<file path="config.mk">
export PLATFORM = ihp-sg13g2
export DESIGN_NAME = apb_ahb3lite_master
export DESIGN_NICKNAME = d
export VERILOG_FILES = /design/src/rtl/apb_ahb3lite_master.sv
export SDC_FILE = /design/constraint.sdc
export NUM_CORES = 1
export LEC_CHECK = 0
export BUFFER_PORTS_ARGS = -buffer_cell sg13g2_buf_2
export CAP_MARGIN = 30
export CORE_ASPECT_RATIO = 0.75
export CORE_MARGIN = 35
export CORE_UTILIZATION = 50
export DETAILED_ROUTE_END_ITERATION = 12
export PLACE_DENSITY_LB_ADDON = 0.12
export SYNTH_ARGS = -nofsm -noshare
export SYNTH_HDL_FRONTEND = slang
export SYNTH_SLANG_ARGS = --single-unit
</file>
<file path="constraint.sdc">
create_clock -name HCLK -period 1.6 [get_ports HCLK]
set_clock_uncertainty 0.1 [all_clocks]
set_input_delay 0.08 -clock HCLK [delete_from_list [all_inputs] [get_ports HCLK]]
set_output_delay 0.08 -clock HCLK [all_outputs]
set_load 0.005 [all_outputs]
</file>
<file path="src/rtl/apb_ahb3lite_master.sv">
// APB slave to AHB3-Lite master bridge: each APB access becomes one or more
// unpipelined AHB SINGLE transfers, with sparse write strobes split into aligned pieces.
module apb_ahb3lite_master #(
  parameter int                    HADDR_SIZE = 32,
  parameter int                    PADDR_SIZE = 16,
  parameter int                    DATA_SIZE  = 32,
  parameter logic [HADDR_SIZE-1:0] HADDR_BASE = {HADDR_SIZE{1'b0}}
) (
  input  logic                   HRESETn,
  input  logic                   HCLK,
  input  logic                   PSEL,
  input  logic                   PENABLE,
  input  logic [PADDR_SIZE-1:0]  PADDR,
  input  logic                   PWRITE,
  input  logic [DATA_SIZE-1:0]   PWDATA,
  input  logic [DATA_SIZE/8-1:0] PSTRB,
  input  logic [2:0]             PPROT,
  output logic [DATA_SIZE-1:0]   PRDATA,
  output logic                   PREADY,
  output logic                   PSLVERR,
  output logic [HADDR_SIZE-1:0]  HADDR,
  output logic                   HWRITE,
  output logic [2:0]             HSIZE,
  output logic [2:0]             HBURST,
  output logic [3:0]             HPROT,
  output logic [1:0]             HTRANS,
  output logic                   HMASTLOCK,
  output logic [DATA_SIZE-1:0]   HWDATA,
  input  logic [DATA_SIZE-1:0]   HRDATA,
  input  logic                   HREADY,
  input  logic                   HRESP
);

  localparam int NB = DATA_SIZE / 8;
  localparam int SW = $clog2(NB);

  localparam logic [2:0] ST_IDLE = 3'd0;
  localparam logic [2:0] ST_ADDR = 3'd1;
  localparam logic [2:0] ST_DATA = 3'd2;
  localparam logic [2:0] ST_ERR  = 3'd3;
  localparam logic [2:0] ST_DONE = 3'd4;

  localparam logic [1:0] HTRANS_IDLE   = 2'b00;
  localparam logic [1:0] HTRANS_NONSEQ = 2'b10;

  // Lowest remaining strobe byte and the largest naturally aligned run of set
  // bytes starting there; packed as {size[2:0], index[2:0]}.
  function automatic logic [5:0] piece_of(input logic [NB-1:0] m);
    int   idx;
    int   sz;
    logic found;
    logic fits;
    idx   = 0;
    found = 1'b0;
    for (int b = 0; b < NB; b++) begin
      if (!found && m[b]) begin
        idx   = b;
        found = 1'b1;
      end else begin
        found = found;
      end
    end
    sz   = 0;
    fits = 1'b1;
    for (int s = 1; s <= SW; s++) begin
      if ((idx % (1 << s)) != 0) fits = 1'b0;
      else                       fits = fits;
      for (int k = 0; k < NB; k++) begin
        if ((k >= idx) && (k < idx + (1 << s)) && !m[k]) fits = 1'b0;
        else                                              fits = fits;
      end
      if (fits) sz = s;
      else      sz = sz;
    end
    return {3'(sz), 3'(idx)};
  endfunction

  function automatic logic [NB-1:0] mask_of(input logic [5:0] p);
    logic [NB-1:0] m;
    int            idx;
    int            len;
    idx = int'(p[2:0]);
    len = 1 << p[5:3];
    for (int k = 0; k < NB; k++) begin
      m[k] = (k >= idx) && (k < idx + len);
    end
    return m;
  endfunction

  logic [2:0]            state_q,   state_d;
  logic [PADDR_SIZE-1:0] paddr_q,   paddr_d;
  logic                  hwrite_q,  hwrite_d;
  logic [NB-1:0]         strb_q,    strb_d;
  logic [NB-1:0]         pmask_q,   pmask_d;
  logic                  err_q,     err_d;
  logic [DATA_SIZE-1:0]  rdata_q,   rdata_d;
  logic [HADDR_SIZE-1:0] haddr_q,   haddr_d;
  logic [2:0]            hsize_q,   hsize_d;
  logic [3:0]            hprot_q,   hprot_d;
  logic [1:0]            htrans_q,  htrans_d;
  logic [DATA_SIZE-1:0]  hwdata_q,  hwdata_d;
  logic                  pready_q,  pready_d;
  logic                  pslverr_q, pslverr_d;
  logic [DATA_SIZE-1:0]  prdata_q,  prdata_d;

  logic [NB-1:0]         strb_left_s;
  logic [5:0]            piece_s;
  logic                  pprot_unused_s;

  // PPROT[1] (secure/non-secure) has no AHB3-Lite counterpart.
  assign pprot_unused_s = PPROT[1];
  assign strb_left_s    = strb_q & ~pmask_q;

  // Next-state, piece selection and registered-output computation.
  always_comb begin
    state_d  = state_q;
    paddr_d  = paddr_q;
    hwrite_d = hwrite_q;
    strb_d   = strb_q;
    err_d    = err_q;
    rdata_d  = rdata_q;
    hwdata_d = hwdata_q;
    hprot_d  = hprot_q;

    case (state_q)
      ST_IDLE: begin
        if (PSEL && !PENABLE) begin
          paddr_d  = PADDR;
          hwrite_d = PWRITE;
          hwdata_d = PWDATA;
          strb_d   = PWRITE ? PSTRB : {NB{1'b1}};
          hprot_d  = {2'b00, PPROT[0], ~PPROT[2]};
          err_d    = 1'b0;
          rdata_d  = {DATA_SIZE{1'b0}};
          state_d  = (PWRITE && (PSTRB == {NB{1'b0}})) ? ST_DONE : ST_ADDR;
        end else begin
          state_d = ST_IDLE;
        end
      end
      ST_ADDR: begin
        state_d = HREADY ? ST_DATA : ST_ADDR;
      end
      ST_DATA: begin
        if (HRESP) begin
          // Error aborts the access: remaining pieces are dropped.
          err_d   = 1'b1;
          strb_d  = {NB{1'b0}};
          state_d = HREADY ? ST_DONE : ST_ERR;
        end else if (HREADY) begin
          if (!hwrite_q) rdata_d = HRDATA;
          else           rdata_d = rdata_q;
          strb_d  = strb_left_s;
          state_d = (strb_left_s != {NB{1'b0}}) ? ST_ADDR : ST_DONE;
        end else begin
          state_d = ST_DATA;
        end
      end
      ST_ERR: begin
        state_d = HREADY ? ST_DONE : ST_ERR;
      end
      ST_DONE: begin
        state_d = ST_IDLE;
      end
      default: begin
        state_d = ST_IDLE;
      end
    endcase

    piece_s = piece_of(strb_d);
    if (state_d == ST_ADDR) begin
      haddr_d = HADDR_BASE
              | (HADDR_SIZE'(paddr_d) & ~HADDR_SIZE'(NB - 1))
              | HADDR_SIZE'(piece_s[2:0]);
      hsize_d = piece_s[5:3];
      pmask_d = mask_of(piece_s);
    end else begin
      haddr_d = haddr_q;
      hsize_d = hsize_q;
      pmask_d = pmask_q;
    end

    htrans_d = (state_d == ST_ADDR) ? HTRANS_NONSEQ : HTRANS_IDLE;
    pready_d = (state_d == ST_DONE);
    if (state_d == ST_DONE) begin
      pslverr_d = err_d;
      prdata_d  = hwrite_d ? {DATA_SIZE{1'b0}} : rdata_d;
    end else begin
      pslverr_d = 1'b0;
      prdata_d  = {DATA_SIZE{1'b0}};
    end
  end

  // State and output registers; reset clears everything immediately.
  always_ff @(posedge HCLK or negedge HRESETn) begin
    if (!HRESETn) begin
      state_q   <= ST_IDLE;
      paddr_q   <= {PADDR_SIZE{1'b0}};
      hwrite_q  <= 1'b0;
      strb_q    <= {NB{1'b0}};
      pmask_q   <= {NB{1'b0}};
      err_q     <= 1'b0;
      rdata_q   <= {DATA_SIZE{1'b0}};
      haddr_q   <= {HADDR_SIZE{1'b0}};
      hsize_q   <= 3'd0;
      hprot_q   <= 4'd0;
      htrans_q  <= HTRANS_IDLE;
      hwdata_q  <= {DATA_SIZE{1'b0}};
      pready_q  <= 1'b0;
      pslverr_q <= 1'b0;
      prdata_q  <= {DATA_SIZE{1'b0}};
    end else begin
      state_q   <= state_d;
      paddr_q   <= paddr_d;
      hwrite_q  <= hwrite_d;
      strb_q    <= strb_d;
      pmask_q   <= pmask_d;
      err_q     <= err_d;
      rdata_q   <= rdata_d;
      haddr_q   <= haddr_d;
      hsize_q   <= hsize_d;
      hprot_q   <= hprot_d;
      htrans_q  <= htrans_d;
      hwdata_q  <= hwdata_d;
      pready_q  <= pready_d;
      pslverr_q <= pslverr_d;
      prdata_q  <= prdata_d;
    end
  end

  assign HADDR     = haddr_q;
  assign HWRITE    = hwrite_q;
  assign HSIZE     = hsize_q;
  assign HBURST    = 3'b000;
  assign HPROT     = hprot_q;
  assign HTRANS    = htrans_q;
  assign HMASTLOCK = 1'b0;
  assign HWDATA    = hwdata_q;
  assign PREADY    = pready_q;
  assign PSLVERR   = pslverr_q;
  assign PRDATA    = prdata_q;

endmodule

</file>
---- Word level (Yosys, flattened, before mapping) ----
Cells that the tools add are included.
cells by class
  muxes and demuxes ....................... 47
  order comparisons ....................... 20
  shifts and indexed selects .............. 1
  add/sub/neg operators ................... 3
  reductions and logical operators ........ 40
  bitwise logic cells ..................... 6
  equal/unequal tests ..................... 5
operators with widths
  cell                                                  number
  2-to-1 mux 32 bit                                     8
  < comparator 3 x 32 -> 1 bit (first input constant)   6
  < comparator 1 x 32 -> 1 bit (first input constant)   3
  < comparator 2 x 32 -> 1 bit (first input constant)   3
  >= comparator 3 x 32 -> 1 bit (first input constant)  2
  one-hot mux 32 bit (2 select lines)                   1
  nonzero test 32 bit                                   2
  adder 32 x 3 -> 32 bit (second input constant)        1
  adder 32 x 4 -> 32 bit (second input constant)        1
  adder 4 x 32 -> 32 bit                                1
  >= comparator 1 x 32 -> 1 bit (first input constant)  1
  >= comparator 2 x 32 -> 1 bit (first input constant)  1
  2-to-1 mux 16 bit                                     2
  << shifter 1 x 3 -> 32 bit (first input constant)     1
  logical AND 1 bit                                     25
  2-to-1 mux 3 bit                                      7
  2-to-1 mux 1 bit                                      20
  2-to-1 mux 4 bit                                      4
  OR 16 x 3 -> 16 bit                                   1
  one-hot mux 3 bit (4 select lines)                    1
  zero test 1 bit                                       8
  one-hot mux 4 bit (2 select lines)                    1
  == test 3 x 1 -> 1 bit (second input constant)        2
  == test 3 x 2 -> 1 bit (second input constant)        2
  14 further kinds                                      18
storage, ports and cells
  output and inout port bits .............. 112
  input bits .............................. 94
  bits in registers ....................... 166

---- Longest topological paths before layout ----
Gate-level depths: netlist (run 1).
  depth in word-level cells ............... 33
  depth in mapped cells ................... 9

---- Worst setup path after synthesis (run 1) ----
OpenSTA, ideal clock, no wires.
  path type ............................... register -> register
  start point ............................. register state_q[1]
  end point ............................... register haddr_q[10] (netlist: HADDR[10])
  cell stages (with the launch flop) ...... 9
  buffers on the path ..................... 3
  slack ................................... 0.279 ns
  arrival ................................. 1.099 ns
  data required time ...................... 1.378 ns
  period minus slack after synthesis ...... 1.321 ns
  path through ............................ dfrbpq_1 > nor3_1 > and2_1 > buf_2 > a21oi_1 > a21oi_1 > buf_4 > buf_8 > mux2_1
between the ends
  longest elaborated chain between the ends .. 3
  elaborated cells on any way between the ends .. 8
  classes of those cells .................. 4 x eq/ne; 2 x mux; 1 x bitwise; 1 x reduce/logical
ends and longest elaborated chain
  element                                                                         RTL line  source
  start: declaration                                                              90        logic [2:0] state_q, state_d;
  start signal: assignment                                                        212       state_q <= state_d;
  == test 3 x 2 -> 1 bit, or another cell as far along                            125       case (state_q)
  one-hot mux 3 bit (4 select lines) / 2-to-1 mux 16 bit (equally long branches)  125
  == test 3 x 1 -> 1 bit / OR 16 x 3 -> 16 bit (equally long branches)            170, 173
  end signal: assignment                                                          203       haddr_q <= {HADDR_SIZE{1'b0}};
  end signal: assignment                                                          219       haddr_q <= haddr_d;
  end: declaration                                                                97        logic [HADDR_SIZE-1:0] haddr_q, haddr_d;
Several ways; a longest one is shown, not always the timed one.
A chain may end at the register's enable or synchronous reset.

---- Final worst setup path (run 1) ----
  start point ............................. register state_q[1]
  end point ............................... register hwdata_q[15] (netlist: HWDATA[15])
between the ends
  longest elaborated chain between the ends .. 2
ends and longest elaborated chain
  element                               RTL line  source
  zero test 3 bit                       125
  AND reduction 2 bit (no source line)  -
  end signal: assignment                207       hwdata_q <= {DATA_SIZE{1'b0}};
  end signal: assignment                223       hwdata_q <= hwdata_d;
  end: declaration                      101       logic [DATA_SIZE-1:0] hwdata_q, hwdata_d;
No other way between the ends.

==> results of run 1 <==
==> stage by stage <==
step	instance area (um^2)	power, mW	hold WS [ns]	TNS (ns)	cells
finish	15300	13.9	0.0939	0	818
global route	15300	14.5	0.118	-0.00470	818
CTS	15300	13.9	0.0653	0	814
detailed placement	12100	9.41	0.133	0	656
global placement	12100	9.31	0.127	0	656
floorplan	10400	8.29	0.0613	0	459
==> cells by family after synthesis <==
group	share of synthesized area (%)
and+or+nand+nor	7.07
AOI/OAI and AO/OA	5.70
muxes	11.7
DFF	69.5
buffers and inverters	5.95
other	0.0710
==> worst max-delay path: stages, from the launching register on <==
cell and delay, ns:
dfrbpq_1 0.19, nor3_2 0.14, and2_1 0.18, buf_2 0.13
buf_8 0.09, buf_2 0.13, buf_1 0.22, mux2_1 0.22
==> routing by layer <==
| metal | up-vias | track usage [%] |
|---|---|---|
| Metal1 | 2301 | - |
| Metal2 | 2073 | 20.2 |
| Metal3 | 55 | 12.1 |
| Metal4 | 6 | 0 |
| Metal5 | - | 0 |
==> worst max path at each step <==
stage | slack [ns] | from | to
6_report | 0.08 | state_q[1]$_DFF_PN0_ | HWDATA[15]$_DFFE_PN0P_
3_3_place_gp | 0.09 | state_q[1]$_DFF_PN0_ | HWDATA[5]$_DFFE_PN0P_
2_1_floorplan | 0.28 | state_q[1]$_DFF_PN0_ | HADDR[10]$_DFFE_PN0P_
3_5_place_dp | 0.02 | state_q[1]$_DFF_PN0_ | HWDATA[0]$_DFFE_PN0P_
4_1_cts | 0.01 | state_q[1]$_DFF_PN0_ | HWDATA[5]$_DFFE_PN0P_
5_1_grt | -0.005 | state_q[1]$_DFF_PN0_ | HSIZE[0]$_DFFE_PN0P_
==> cell type report <==
class                      count  area [um^2]  area share, %
clock buffer                  49         1500           9.82
tie                           24          174           1.14
multi-input combinational    205         2520           16.5
sequential                   145         7100           46.4
clock inverter                15         81.6          0.533
timing repair buffer         340         3720           24.3
inverter                      40          218           1.42
==> state kept, by name (all words and copies together), names as in the netlist <==
register  cells
strb_q        4
HSIZE         2
HWRITE        1
err_q         1
paddr_q      14
PSLVERR       1
state_q       2
rdata_q      32
HWDATA       32
HPROT         2
PREADY        1
PRDATA       32
HTRANS        1
HADDR        16
pmask_q       4
==> report_power, final <==
group | internal, mW | total [mW] | switching, mW
combinational | 1.51 | 2.69 | 1.18
clock | 2.99 | 4.28 | 1.29
sequential | 6.58 | 6.95 | 0.374
total | 11.1 | 13.9 | 2.84
==> cells in the mapped netlist, drive strengths merged <==
library cell / number
or2: 2
o21ai: 7
and2: 2
mux2: 66
tielo: 1
and3: 4
a21oi: 10
dfrbpq: 145
nor4: 1
inv: 40
a221oi: 4
nand2b: 12
nor2b: 2
nand3: 2
nand4: 1
a21o: 1
nand3b: 3
a22oi: 33
nor2: 41
buf: 45
nand2: 11
or4: 1
nor3: 2
==> what timing repair did <==
item                                   in CTS  in global routing
gates resized for setup                     0                  6
hold buffers                               94                  0
endpoints found under the hold margin     138                  0
setup buffers                               0                  4
setup endpoints to repair                   0                 45
==> summary.md, run 1 <==
| Metric | Value |
|---|---|
| Status | `finished, violations left` |
| Failing checks | `max-fanout violations` |
| Final setup viols | `0` |
| Hold depth | `6` |
| Top sig layer | `Metal5` |
| Initial antenna violation count | `0` |
| Fmax | `around 660 MHz` |
| DRC violations left | `0` |
| Fill count | `just over 700` |
| Wire per inst | `between 30 and 40 um` |
| Fin. Hold Viols | `0` |
| Most common cell after layout, fill and taps aside | `buf_2` |
| Antenna cells | `0` |
| Leading area contributor after synthesis | `dfrbpq_1` |
| Cell Rows | `32` |
| Tap Count | `0` |
| Mapped Avg Cell Area | `roughly 23 um^2` |
| Post-synthesis cell type count | `29` |
| Critical Path RT | `roughly 1.8 ns` |
| First-pass GRT wire length | `around 40 mm` |
| Most frequent cells in the layout | `189 x buf_2, 145 x dfrbpq_1, 94 x dlygate4sd3_1` |
| Layout area overhead | `49.9%` |
| Final #Nets | `899` |
| CP Data Arrival Time | `approximately 1.7 ns` |
| Yosys Warn Count | `1` |
| Routed vias | `4435` |
| Total track usage | `7.86%` |
| Routed WL | `between 20 and 30 mm` |
| Hold endpoint | `PSLVERR$_DFF_PN0_` |
| R2r setup slk | `about 0.078 ns` |
| Vias per std cell | `5.42` |
| Hold Crit Class | `in -> reg` |
| Syn Inst Count | `~440` |
| RePlAce Congestion | `between 0.5 and 0.6` |
| CTS sink count | `roughly 150` |
| Drt pass-1 iters | `4` |
| CP Launch Type | `flip-flop` |
| Reg2reg end | `HWDATA[15]$_DFFE_PN0P_` |
| Number of global-route vias before repair | `a little under 5000` |
| Post-synthesis sequential area ratio | `a little over two thirds` |
| FF-to-FF path depth | `7` |
| Worst Path Max Fanout | `8` |
| HPWL after DPL | `roughly 20 mm` |
| Ports | `between 200 and 250` |
| Port bufs | `178` |
| Clock latency at the later pin of the worst-skew pair | `around 0.37 ns` |
| Slew HR | `between 80% and 90%` |
| Worst vdd ir | `around 42000 uV` |
| Synthesized area | `~0.01 mm^2` |
| Gr ovfl total | `0` |
| Fraction of layout cells with a size suffix above 1 | `a little under a third` |
| Pins over their fanout limit | `1` |
| Iter 0 DRT Violations | `140` |
| Top-area cell type share of the netlist area | `a little over two thirds` |
| CTS Buf Count | `just under 50` |
| Htree depth | `5` |
| CTS tree | `done` |
| WL Metal3 | `11.8 mm` |
| Metal2 wire length | `around 15 mm` |
| Crit end category | `flip-flop` |
| Slew @ Worst Pin | `0.287 ns` |
| Full die area | `roughly 0.046 mm^2` |
| Fin util | `76.9%` |
| Synth top area cells | `dfrbpq_1 69%, mux2_1 12%, a22oi_1 3.5%` |
| Reg clk slew, reported paths | `0.03 ns` |
| Die height | `194 um` |
| Power Dens Cells | `roughly 910 mW/mm^2` |
| Initial Util | `51.3%` |
| Period minus WS final | `1.52 ns` |
| Clock buffer depth | `3` |
| Clk root buf | `buf_8` |
| Max Cap Viol | `0` |
| Leak pwr | `approximately 450 nW` |
| Metal4 wire len | `approximately 230 um` |
| Final worst-path cycle share | `roughly 95%` |
| Largest net degree at the start of global routing | `17` |
| DP Worst Slack | `0.0206 ns` |
| Slew Viols, Final | `0` |
| Crit Path Class | `reg -> reg` |
| Worst setup margin | `between 0.07 and 0.08 ns` |
| #FFs+latches synth | `145` |
| Hold path start | `PSEL` |
| Core Area | `about 0.020 mm^2` |
| Die span in x | `approximately 240 um` |
| Remaining antenna violation count | `0` |
| RR Startpoint | `state_q[1]$_DFF_PN0_` |
No activity file was read; power rests on OpenSTA's default activity.
==> run 2: changes to the inputs <==
--- a/config.mk
+++ b/config.mk
@@ -5,13 +5,15 @@
 export SDC_FILE = /design/constraint.sdc
 export NUM_CORES = 1
 export LEC_CHECK = 0
+export ABC_AREA = 1
 export BUFFER_PORTS_ARGS = -buffer_cell sg13g2_buf_2
 export CAP_MARGIN = 30
 export CORE_ASPECT_RATIO = 0.75
 export CORE_MARGIN = 35
-export CORE_UTILIZATION = 50
+export CORE_UTILIZATION = 51
 export DETAILED_ROUTE_END_ITERATION = 12
 export PLACE_DENSITY_LB_ADDON = 0.12
+export SLEW_MARGIN = 25
 export SYNTH_ARGS = -nofsm -noshare
 export SYNTH_HDL_FRONTEND = slang
 export SYNTH_SLANG_ARGS = --single-unit
==> run 2 against run 1 <==
Against the previous run: the run still ends with max-fanout violations unresolved; critical path depth did not move; combinational power fell by 6%; die area about the same; synthesized cell count increased by 14%; maximum frequency about the same; register-to-register slack hardly changed; first-iteration DRC count increased by 120%; cell area decreased by 0.31%; cell count is 5.5% higher; sequential cell count stayed put; highest routed layer is now Metal4.
==> summary.md, run 2 <==
| Metric | Value |
|---|---|
| Status | `finished, violations left (unchanged)` |
| Failing checks | `max-fanout violations (unchanged)` |
| CTS sink count | `145 (unchanged)` |
| Slew Viols, Final | `0 (unchanged)` |
| Wire per inst | `31.9 um (was 33.5 um)` |
| Clock buffer depth | `3 (unchanged)` |
| Tap Count | `0 (unchanged)` |
| Iter 0 DRT Violations | `311 (was 140)` |
| CP peak stage delay | `0.23 ns (was 0.22 ns)` |
| CP Data Arrival Time | `1.67 ns (about the same)` |
| First-pass GRT wire length | `39.2 mm (was 39.1 mm)` |
| Syn Inst Count | `498 (was 436)` |
| Total power | `13.8 mW (was 13.9 mW)` |
| Most frequent cells in the layout | `185 x buf_2, 145 x dfrbpq_1, 88 x dlygate4sd3_1 (was 189 x buf_2, 145 x dfrbpq_1, 94 x dlygate4sd3_1)` |
| Port bufs | `178 (unchanged)` |
| Slew @ Worst Pin | `0.232 ns (was 0.287 ns)` |
| Cell Rows | `31 (was 32)` |
| Ys flop type | `dfrbpq_1 (unchanged)` |
| CTS tree | `done (unchanged)` |
| Initial antenna violation count | `0 (unchanged)` |
| Ports | `206 (unchanged)` |
| Max Cap Viol | `0 (unchanged)` |
| Fin cells | `863 (was 818)` |
| Power Dens Cells | `905 mW/mm^2 (was 908 mW/mm^2)` |
| Gr ovfl total | `0 (unchanged)` |
| Antenna cells | `0 (unchanged)` |
| Crit Path Class | `reg -> reg (unchanged)` |
| Fmax | `657 MHz (about the same)` |
| Remaining antenna violation count | `0 (unchanged)` |
| Most common cell in the synthesized netlist | `dfrbpq_1 (unchanged)` |
| Period minus WS final | `1.52 ns (about the same)` |
| Commonest cells post-synth | `145 x dfrbpq_1, 63 x nor2_1, 61 x inv_1 (was 145 x dfrbpq_1, 66 x mux2_1, 40 x inv_1, 40 x nor2_1, 33 x a22oi_1)` |
| Mapped Avg Cell Area | `20.9 um^2 (was 23.4 um^2)` |
| #FFs+latches synth | `145 (unchanged)` |
| Routed WL | `27.5 mm (was 27.4 mm)` |
| Routed vias | `4638 (was 4435)` |
| FF+latch area | `0.00710 mm^2 (unchanged)` |
| Layout area overhead | `46.7% (was 49.9%)` |
| Die span in x | `235 um (about the same)` |
| HPWL after DPL | `19.9 mm (was 20.0 mm)` |
| Inst Count DP | `708 (was 656)` |
| Worst vdd ir | `11000 uV (was 42500 uV)` |
| Number of global-route vias before repair | `5068 (was 4848)` |
| Synth top area cells | `dfrbpq_1 68%, mux2_1 8.2%, nor2_1 4.4% (was dfrbpq_1 69%, mux2_1 12%, a22oi_1 3.5%)` |
| Full die area | `0.0455 mm^2 (was 0.0456 mm^2)` |
| Main combinational cell family by area after synthesis | `simple AND/OR/NAND/NOR gates (was multiplexers)` |
| Die height | `194 um (about the same)` |
| Crit end category | `flip-flop (unchanged)` |
| Multiplexer area fraction after synthesis | `8.19% (was 11.7%)` |
| CP max-delay cell | `buf_1 (unchanged)` |
| Drt pass-1 iters | `4 (unchanged)` |
| Final worst-path cycle share | `95.1% (about the same)` |
| Top-area cell type share of the netlist area | `68.2% (was 69.5%)` |
| Post-synthesis sequential area ratio | `68.2% (was 69.5%)` |
| Worst setup margin | `0.0786 ns (was 0.0781 ns)` |
| CP cell instances | `nor2_1 > nand3_1 > buf_1 > buf_1 > mux2_1 > nor2_1 > a21oi_1 (was nor3_2 > and2_1 > buf_2 > buf_8 > buf_2 > buf_1 > mux2_1)` |
| Synthesized area | `0.0104 mm^2 (was 0.0102 mm^2)` |
| Core Area | `0.0193 mm^2 (was 0.0199 mm^2)` |
| Slew HR | `90.7% (was 88.5%)` |
| Final #Nets | `944 (was 899)` |
| Fill count | `683 (was 710)` |
| Initial Util | `54.0% (was 51.3%)` |
| Multi-input gate area | `0.00256 mm^2 (was 0.00252 mm^2)` |
| Largest net degree at the start of global routing | `17 (unchanged)` |
| XOR/XNOR share of the synthesized area | `0% (unchanged)` |
| Post-synthesis simple-gate area fraction | `9.50% (was 7.07%)` |
| Unrepaired setup endpoints after global routing | `false` |
| Worst Path Max Fanout | `8 (unchanged)` |
| Clock latency at the later pin of the worst-skew pair | `0.37 ns (about the same)` |
| DP Worst Slack | `0.0901 ns (was 0.0206 ns)` |
| Htree depth | `5 (unchanged)` |
| Reg clk slew, reported paths | `0.03 ns (about the same)` |
| Most common cell after layout, fill and taps aside | `buf_2 (unchanged)` |
| Area fraction in compound gates after synthesis | `6.85% (was 5.70%)` |
| Post-synthesis cell type count | `23 (was 29)` |
| Hold Crit Class | `in -> async (was in -> reg)` |
| Vias per std cell | `5.37 (was 5.42)` |
| Critical Path RT | `1.75 ns (about the same)` |
| RePlAce Congestion | `0.594 (was 0.583)` |
| Fin. Hold Viols | `0 (unchanged)` |
| DRC violations left | `0 (unchanged)` |
| Final setup viols | `0 (unchanged)` |
| Setup_tns | `0 ns (unchanged)` |
| Leak pwr | `406 nW (was 450 nW)` |
| Yosys Warn Count | `1 (unchanged)` |
| Pins over their fanout limit | `1 (unchanged)` |
| Leading area contributor after synthesis | `dfrbpq_1 (unchanged)` |
| Clk root buf | `buf_8 (unchanged)` |
| Fraction of layout cells with a size suffix above 1 | `29.0% (was 30.8%)` |
| CTS Buf Count | `49 (unchanged)` |
| CP Launch Type | `flip-flop (unchanged)` |
| Total track usage | `7.86% (about the same)` |
run 2: changes by cell type after synthesis, moves of 3 or more:
cell / change
buf_4: +3
inv_1: +21
nand3_1: +4
o21ai_1: +3
nand3b_1: -3
and3_1: -4
nor2_2: +4
a21oi_1: +13
mux2_1: -19
nand2_2: +3
nor2_1: +23
nand2_1: +29
nand2b_1: -7
a221oi_1: -4
run 2: worst max-delay path: cells and delay by family (launching register included):
kind | cells | cell delay, ns
AOI/OAI and AO/OA | 1 | 0.07
buffers and inverters | 2 | 0.46
DFF | 1 | 0.20
muxes | 1 | 0.21
and+or+nand+nor | 3 | 0.37
run 2: path summary, 6_finish.rpt:
check,startpoint,end,slack [ns],cells past startpoint
max reg2reg,PREADY$_DFF_PN0_,HADDR[10]$_DFFE_PN0P_,0.08,7
max,PREADY$_DFF_PN0_,HADDR[10]$_DFFE_PN0P_,0.08,7
min,HRESETn,rdata_q[26]$_DFF_PN0_,0.01,2
max in group asynchronous,HRESETn,rdata_q[31]$_DFF_PN0_,1.02,4
min in group HCLK,PENABLE,HWRITE$_DFF_PN0_,0.03,5
min reg2reg,HADDR[5]$_DFFE_PN0P_,HADDR[5]$_DFFE_PN0P_,0.19,2
run 2: per-stage QoR:
stage,hold slack [ns],util [%],instance area (um^2)
CTS,0.0106,79.0,15200
finish,0.0117,79.2,15300
global placement,0.127,63.3,12200
floorplan,0.0615,-,10600
detailed placement,0.132,63.3,12200
global route,0.0101,79.2,15300
run 2: report_power, final:
part | switching (mW) | internal (mW)
sequential | 0.365 | 6.64
combinational | 1.26 | 1.26
clock | 1.32 | 2.99
total | 2.94 | 10.9
run 2: cells by family (layout without fill, tap and decap cells):
family | count (synthesis) | count (layout)
muxes | 47 | 47
other | 1 | 24
DFF | 145 | 145
AOI/OAI and AO/OA | 70 | 70
buffers and inverters | 107 | 449
and+or+nand+nor | 128 | 128
run 2: metal layers:
metal   up-vias  global-route usage, %  routed length, um  part of all wire (%)
Metal1     2399                      -                  -                     -
Metal2     2176                   20.3              15600                    57
Metal3       63                   12.1              11600                    42
Metal4        0                0.00958                336                   1.2
Metal5        -                      0                  0                     0
run 2: final cells by class:
class / instances / share of cell area, %
sequential: 145 / 46.5
clock buffer: 49 / 9.85
clock inverter: 15 / 0.535
multi-input combinational: 245 / 16.8
timing repair buffer: 322 / 22.9
inverter: 63 / 2.27
tie: 24 / 1.14
run 2: repair_timing:
action                     4_1_cts  5_1_grt
hold buffers                    88        0
setup buffers                    0        3
setup endpoints to repair        0        6
hold endpoints to repair       138        0
resized for setup                0        2
==> run 3: changes to the inputs <==
--- a/config.mk
+++ b/config.mk
@@ -6,7 +6,7 @@
 export NUM_CORES = 1
 export LEC_CHECK = 0
 export ABC_AREA = 1
-export BUFFER_PORTS_ARGS = -buffer_cell sg13g2_buf_2
+export BUFFER_PORTS_ARGS = -buffer_cell sg13g2_buf_4
 export CAP_MARGIN = 30
 export CORE_ASPECT_RATIO = 0.75
 export CORE_MARGIN = 35
==> run 3 against run 2 <==
Against the previous run: the run still ends with max-fanout violations unresolved; die area unchanged; maximum frequency about the same; sequential power increased by 1%; via count rose by 7.4%; global-route usage increased by 0.96 points; sequential cell count stayed put; count of clock-buffer cells in the layout did not move; cell count up 1.5%; register-to-register slack hardly changed; largest cell class unchanged; largest power group unchanged.
==> summary.md, run 3 (synthesized netlist as in run 2, its figures left out) <==
| Metric | Value |
|---|---|
| Clock share of power | `30.2% (was 31.1%)` |
| Remaining antenna violation count | `0 (unchanged)` |
| Fin. Hold Viols | `0 (unchanged)` |
| Die height | `194 um (unchanged)` |
| Worst setup margin | `0.0784 ns (was 0.0786 ns)` |
| Period minus WS final | `1.52 ns (about the same)` |
| Vias per std cell | `5.69 (was 5.37)` |
| Buf+Inv Stages, Crit Path | `4 (was 2)` |
| CP peak stage delay | `0.21 ns (was 0.23 ns)` |
| Most frequent cells in the layout | `179 x buf_4, 145 x dfrbpq_1, 89 x dlygate4sd3_1 (was 185 x buf_2, 145 x dfrbpq_1, 88 x dlygate4sd3_1)` |
| Flop pwr share | `49.0% (was 50.6%)` |
| Comb pwr share | `20.8% (was 18.2%)` |
| Initial Util | `54.0% (unchanged)` |
| Initial antenna violation count | `0 (unchanged)` |
| Fill count | `579 (was 683)` |
| CP max-delay cell | `dfrbpq_1 (was buf_1)` |
| Clock latency at the later pin of the worst-skew pair | `0.37 ns (about the same)` |
| FF-to-FF path depth | `9 (was 7)` |
| Routed vias | `4982 (was 4638)` |
| Layout area overhead | `56.7% (was 46.7%)` |
| Htree depth | `5 (unchanged)` |
| R2r setup slk | `0.08 ns (about the same)` |
| Failing checks | `max-fanout violations (unchanged)` |
| DRC violations left | `0 (unchanged)` |
| Worst vdd ir | `23200 uV (was 11000 uV)` |
| Antenna cells | `0 (unchanged)` |
| CTS tree | `done (unchanged)` |
| Port bufs | `178 (unchanged)` |
| Fmax | `657 MHz (about the same)` |
| Full die area | `0.0455 mm^2 (unchanged)` |
| Most used cell, CP | `buf_1` |
| Total track usage | `8.82% (was 7.86%)` |
| Clock buffer depth | `3 (unchanged)` |
| Crit end category | `flip-flop (unchanged)` |
| CP Data Arrival Time | `1.64 ns (was 1.67 ns)` |
| Final #Nets | `957 (was 944)` |
| Total power | `14.4 mW (was 13.8 mW)` |
| First-pass GRT wire length | `43.7 mm (was 39.2 mm)` |
| CP Launch Type | `flip-flop (unchanged)` |
| Hold depth | `7` |
| Unrepaired setup endpoints after global routing | `false (unchanged)` |
| Slew HR | `88.8% (was 90.7%)` |
| Reg clk slew, reported paths | `0.03 ns (about the same)` |
| Clk root buf | `buf_8 (unchanged)` |
| Slew @ Worst Pin | `0.280 ns (was 0.232 ns)` |
| Largest net degree at the start of global routing | `17 (unchanged)` |
| Routed WL | `30.8 mm (was 27.5 mm)` |
| Core Area | `0.0193 mm^2 (unchanged)` |
| Final setup viols | `0 (unchanged)` |
| Slew Viols, Final | `0 (unchanged)` |
| Wire per inst | `35.2 um (was 31.9 um)` |
| Most common cell after layout, fill and taps aside | `buf_4 (was buf_2)` |
| Gr ovfl total | `0 (unchanged)` |
| Min Hold Slack | `0.0866 ns (was 0.0117 ns)` |
| Switching share of total power | `21.9% (was 21.3%)` |
| HPWL after DPL | `20.4 mm (was 19.9 mm)` |
| Worst Path Max Fanout | `8 (unchanged)` |
| Sw power | `3.16 mW (was 2.94 mW)` |
| Hold Crit Class | `in -> reg (was in -> async)` |
| P_int | `11.3 mW (was 10.9 mW)` |
| Leak pwr | `378 nW (was 406 nW)` |
| Multi-input gate area | `0.00256 mm^2 (unchanged)` |
| Final worst-path cycle share | `95.1% (about the same)` |
| RePlAce Congestion | `0.593 (was 0.594)` |
| Power Dens Cells | `883 mW/mm^2 (was 905 mW/mm^2)` |
| Die span in x | `235 um (unchanged)` |
| CTS Buf Count | `49 (unchanged)` |
| Fraction of layout cells with a size suffix above 1 | `28.2% (was 29.0%)` |
| Critical Path RT | `1.72 ns (was 1.75 ns)` |
| Pins over their fanout limit | `1 (unchanged)` |
| Drt pass-1 iters | `4 (unchanged)` |
| Crit. path cell count | `9 (was 7)` |
| DP Worst Slack | `0.105 ns (was 0.0901 ns)` |
| Iter 0 DRT Violations | `343 (was 311)` |
| CTS sink count | `145 (unchanged)` |
| CP top delay family | `buffers and inverters (unchanged)` |
| Number of global-route vias before repair | `5303 (was 5068)` |
| Status | `finished, violations left (unchanged)` |
| Max Cap Viol | `0 (unchanged)` |
| Tap Count | `0 (unchanged)` |
| CP cell instances | `inv_2 > nand3_1 > buf_1 > nand2_1 > o21ai_1 > buf_2 > buf_1 > a22oi_1 > nor2_1 (was nor2_1 > nand3_1 > buf_1 > buf_1 > mux2_1 > nor2_1 > a21oi_1)` |
| Cell Rows | `31 (unchanged)` |
| Ports | `206 (unchanged)` |
| Setup_tns | `0 ns (unchanged)` |
| Crit Path Class | `reg -> reg (unchanged)` |
| FF+latch area | `0.00710 mm^2 (unchanged)` |
==> run 3: cell types whose count changed in the layout (fill, tap and decap cells not counted), sizes merged <==
cell / before / now
buf: 283 / 295
dlygate4sd3: 88 / 89
==> run 3: power groups by stage <==
| stage | sequential [mW] | combinational (mW) | clock (mW) |
|---|---|---|---|
| after floorplan | 6.96 | 1.29 | 0 |
| after global placement | 7.02 | 2.66 | 0 |
| after detailed placement | 7.05 | 2.72 | 0 |
| after CTS | 7.03 | 2.91 | 4.30 |
| after global routing | 7.14 | 3.29 | 4.55 |
| final | 7.07 | 3.00 | 4.35 |
==> run 3: worst paths after layout <==
path,start,endpoint
hold / removal,PENABLE,HWRITE$_DFF_PN0_
setup reg to reg,PREADY$_DFF_PN0_,PRDATA[6]$_DFF_PN0_
setup / recovery,PREADY$_DFF_PN0_,PRDATA[6]$_DFF_PN0_
min in group asynchronous,HRESETn,HSIZE[1]$_DFFE_PN0P_
hold reg to reg,HSIZE[0]$_DFFE_PN0P_,HSIZE[0]$_DFFE_PN0P_
max in group asynchronous,HRESETn,HWDATA[5]$_DFFE_PN0P_
==> run 3: stage by stage <==
stage               util [%]  instance area [um^2]  instances
detailed placement      68.6                 13200        717
floorplan                  -                 10600        521
finish                  84.6                 16300        876
CTS                     84.3                 16300        870
global placement        68.6                 13200        717
global route            84.6                 16300        876
==> run 3: area by class of cell <==
cell class / count / area share (%)
clock buffers: 49 / 9.22
clock inverters: 15 / 0.500
inverters: 63 / 2.12
multi-input cells: 245 / 15.7
flip-flops and latches: 145 / 43.5
tie cells: 24 / 1.07
repair buffers: 335 / 27.9
==> run 3: routing by layer <==
| metal | GRT usage [%] | wire length [um] | vias to the layer above |
|---|---|---|---|
| Metal5 | 0 | 0 | - |
| Metal4 | 0.00958 | 775 | 0 |
| Metal1 | - | - | 2434 |
| Metal3 | 12.9 | 12600 | 137 |
| Metal2 | 23.6 | 17500 | 2411 |
==> run 3: worst register-to-register path, stage delays in order, from the launching register on <==
cell,delay (ns)
dfrbpq_1,0.21
inv_2,0.05
nand3_1,0.05
buf_1,0.09
nand2_1,0.13
o21ai_1,0.07
buf_2,0.13
buf_1,0.19
a22oi_1,0.19
nor2_1,0.15
==> run 3: timing repair <==
action / CTS / global route
resized for setup: 0 / 3
hold buffers: 89 / 0
endpoints found under the setup margin: 0 / 34
setup buffers: 0 / 6
hold endpoints to repair: 146 / 0
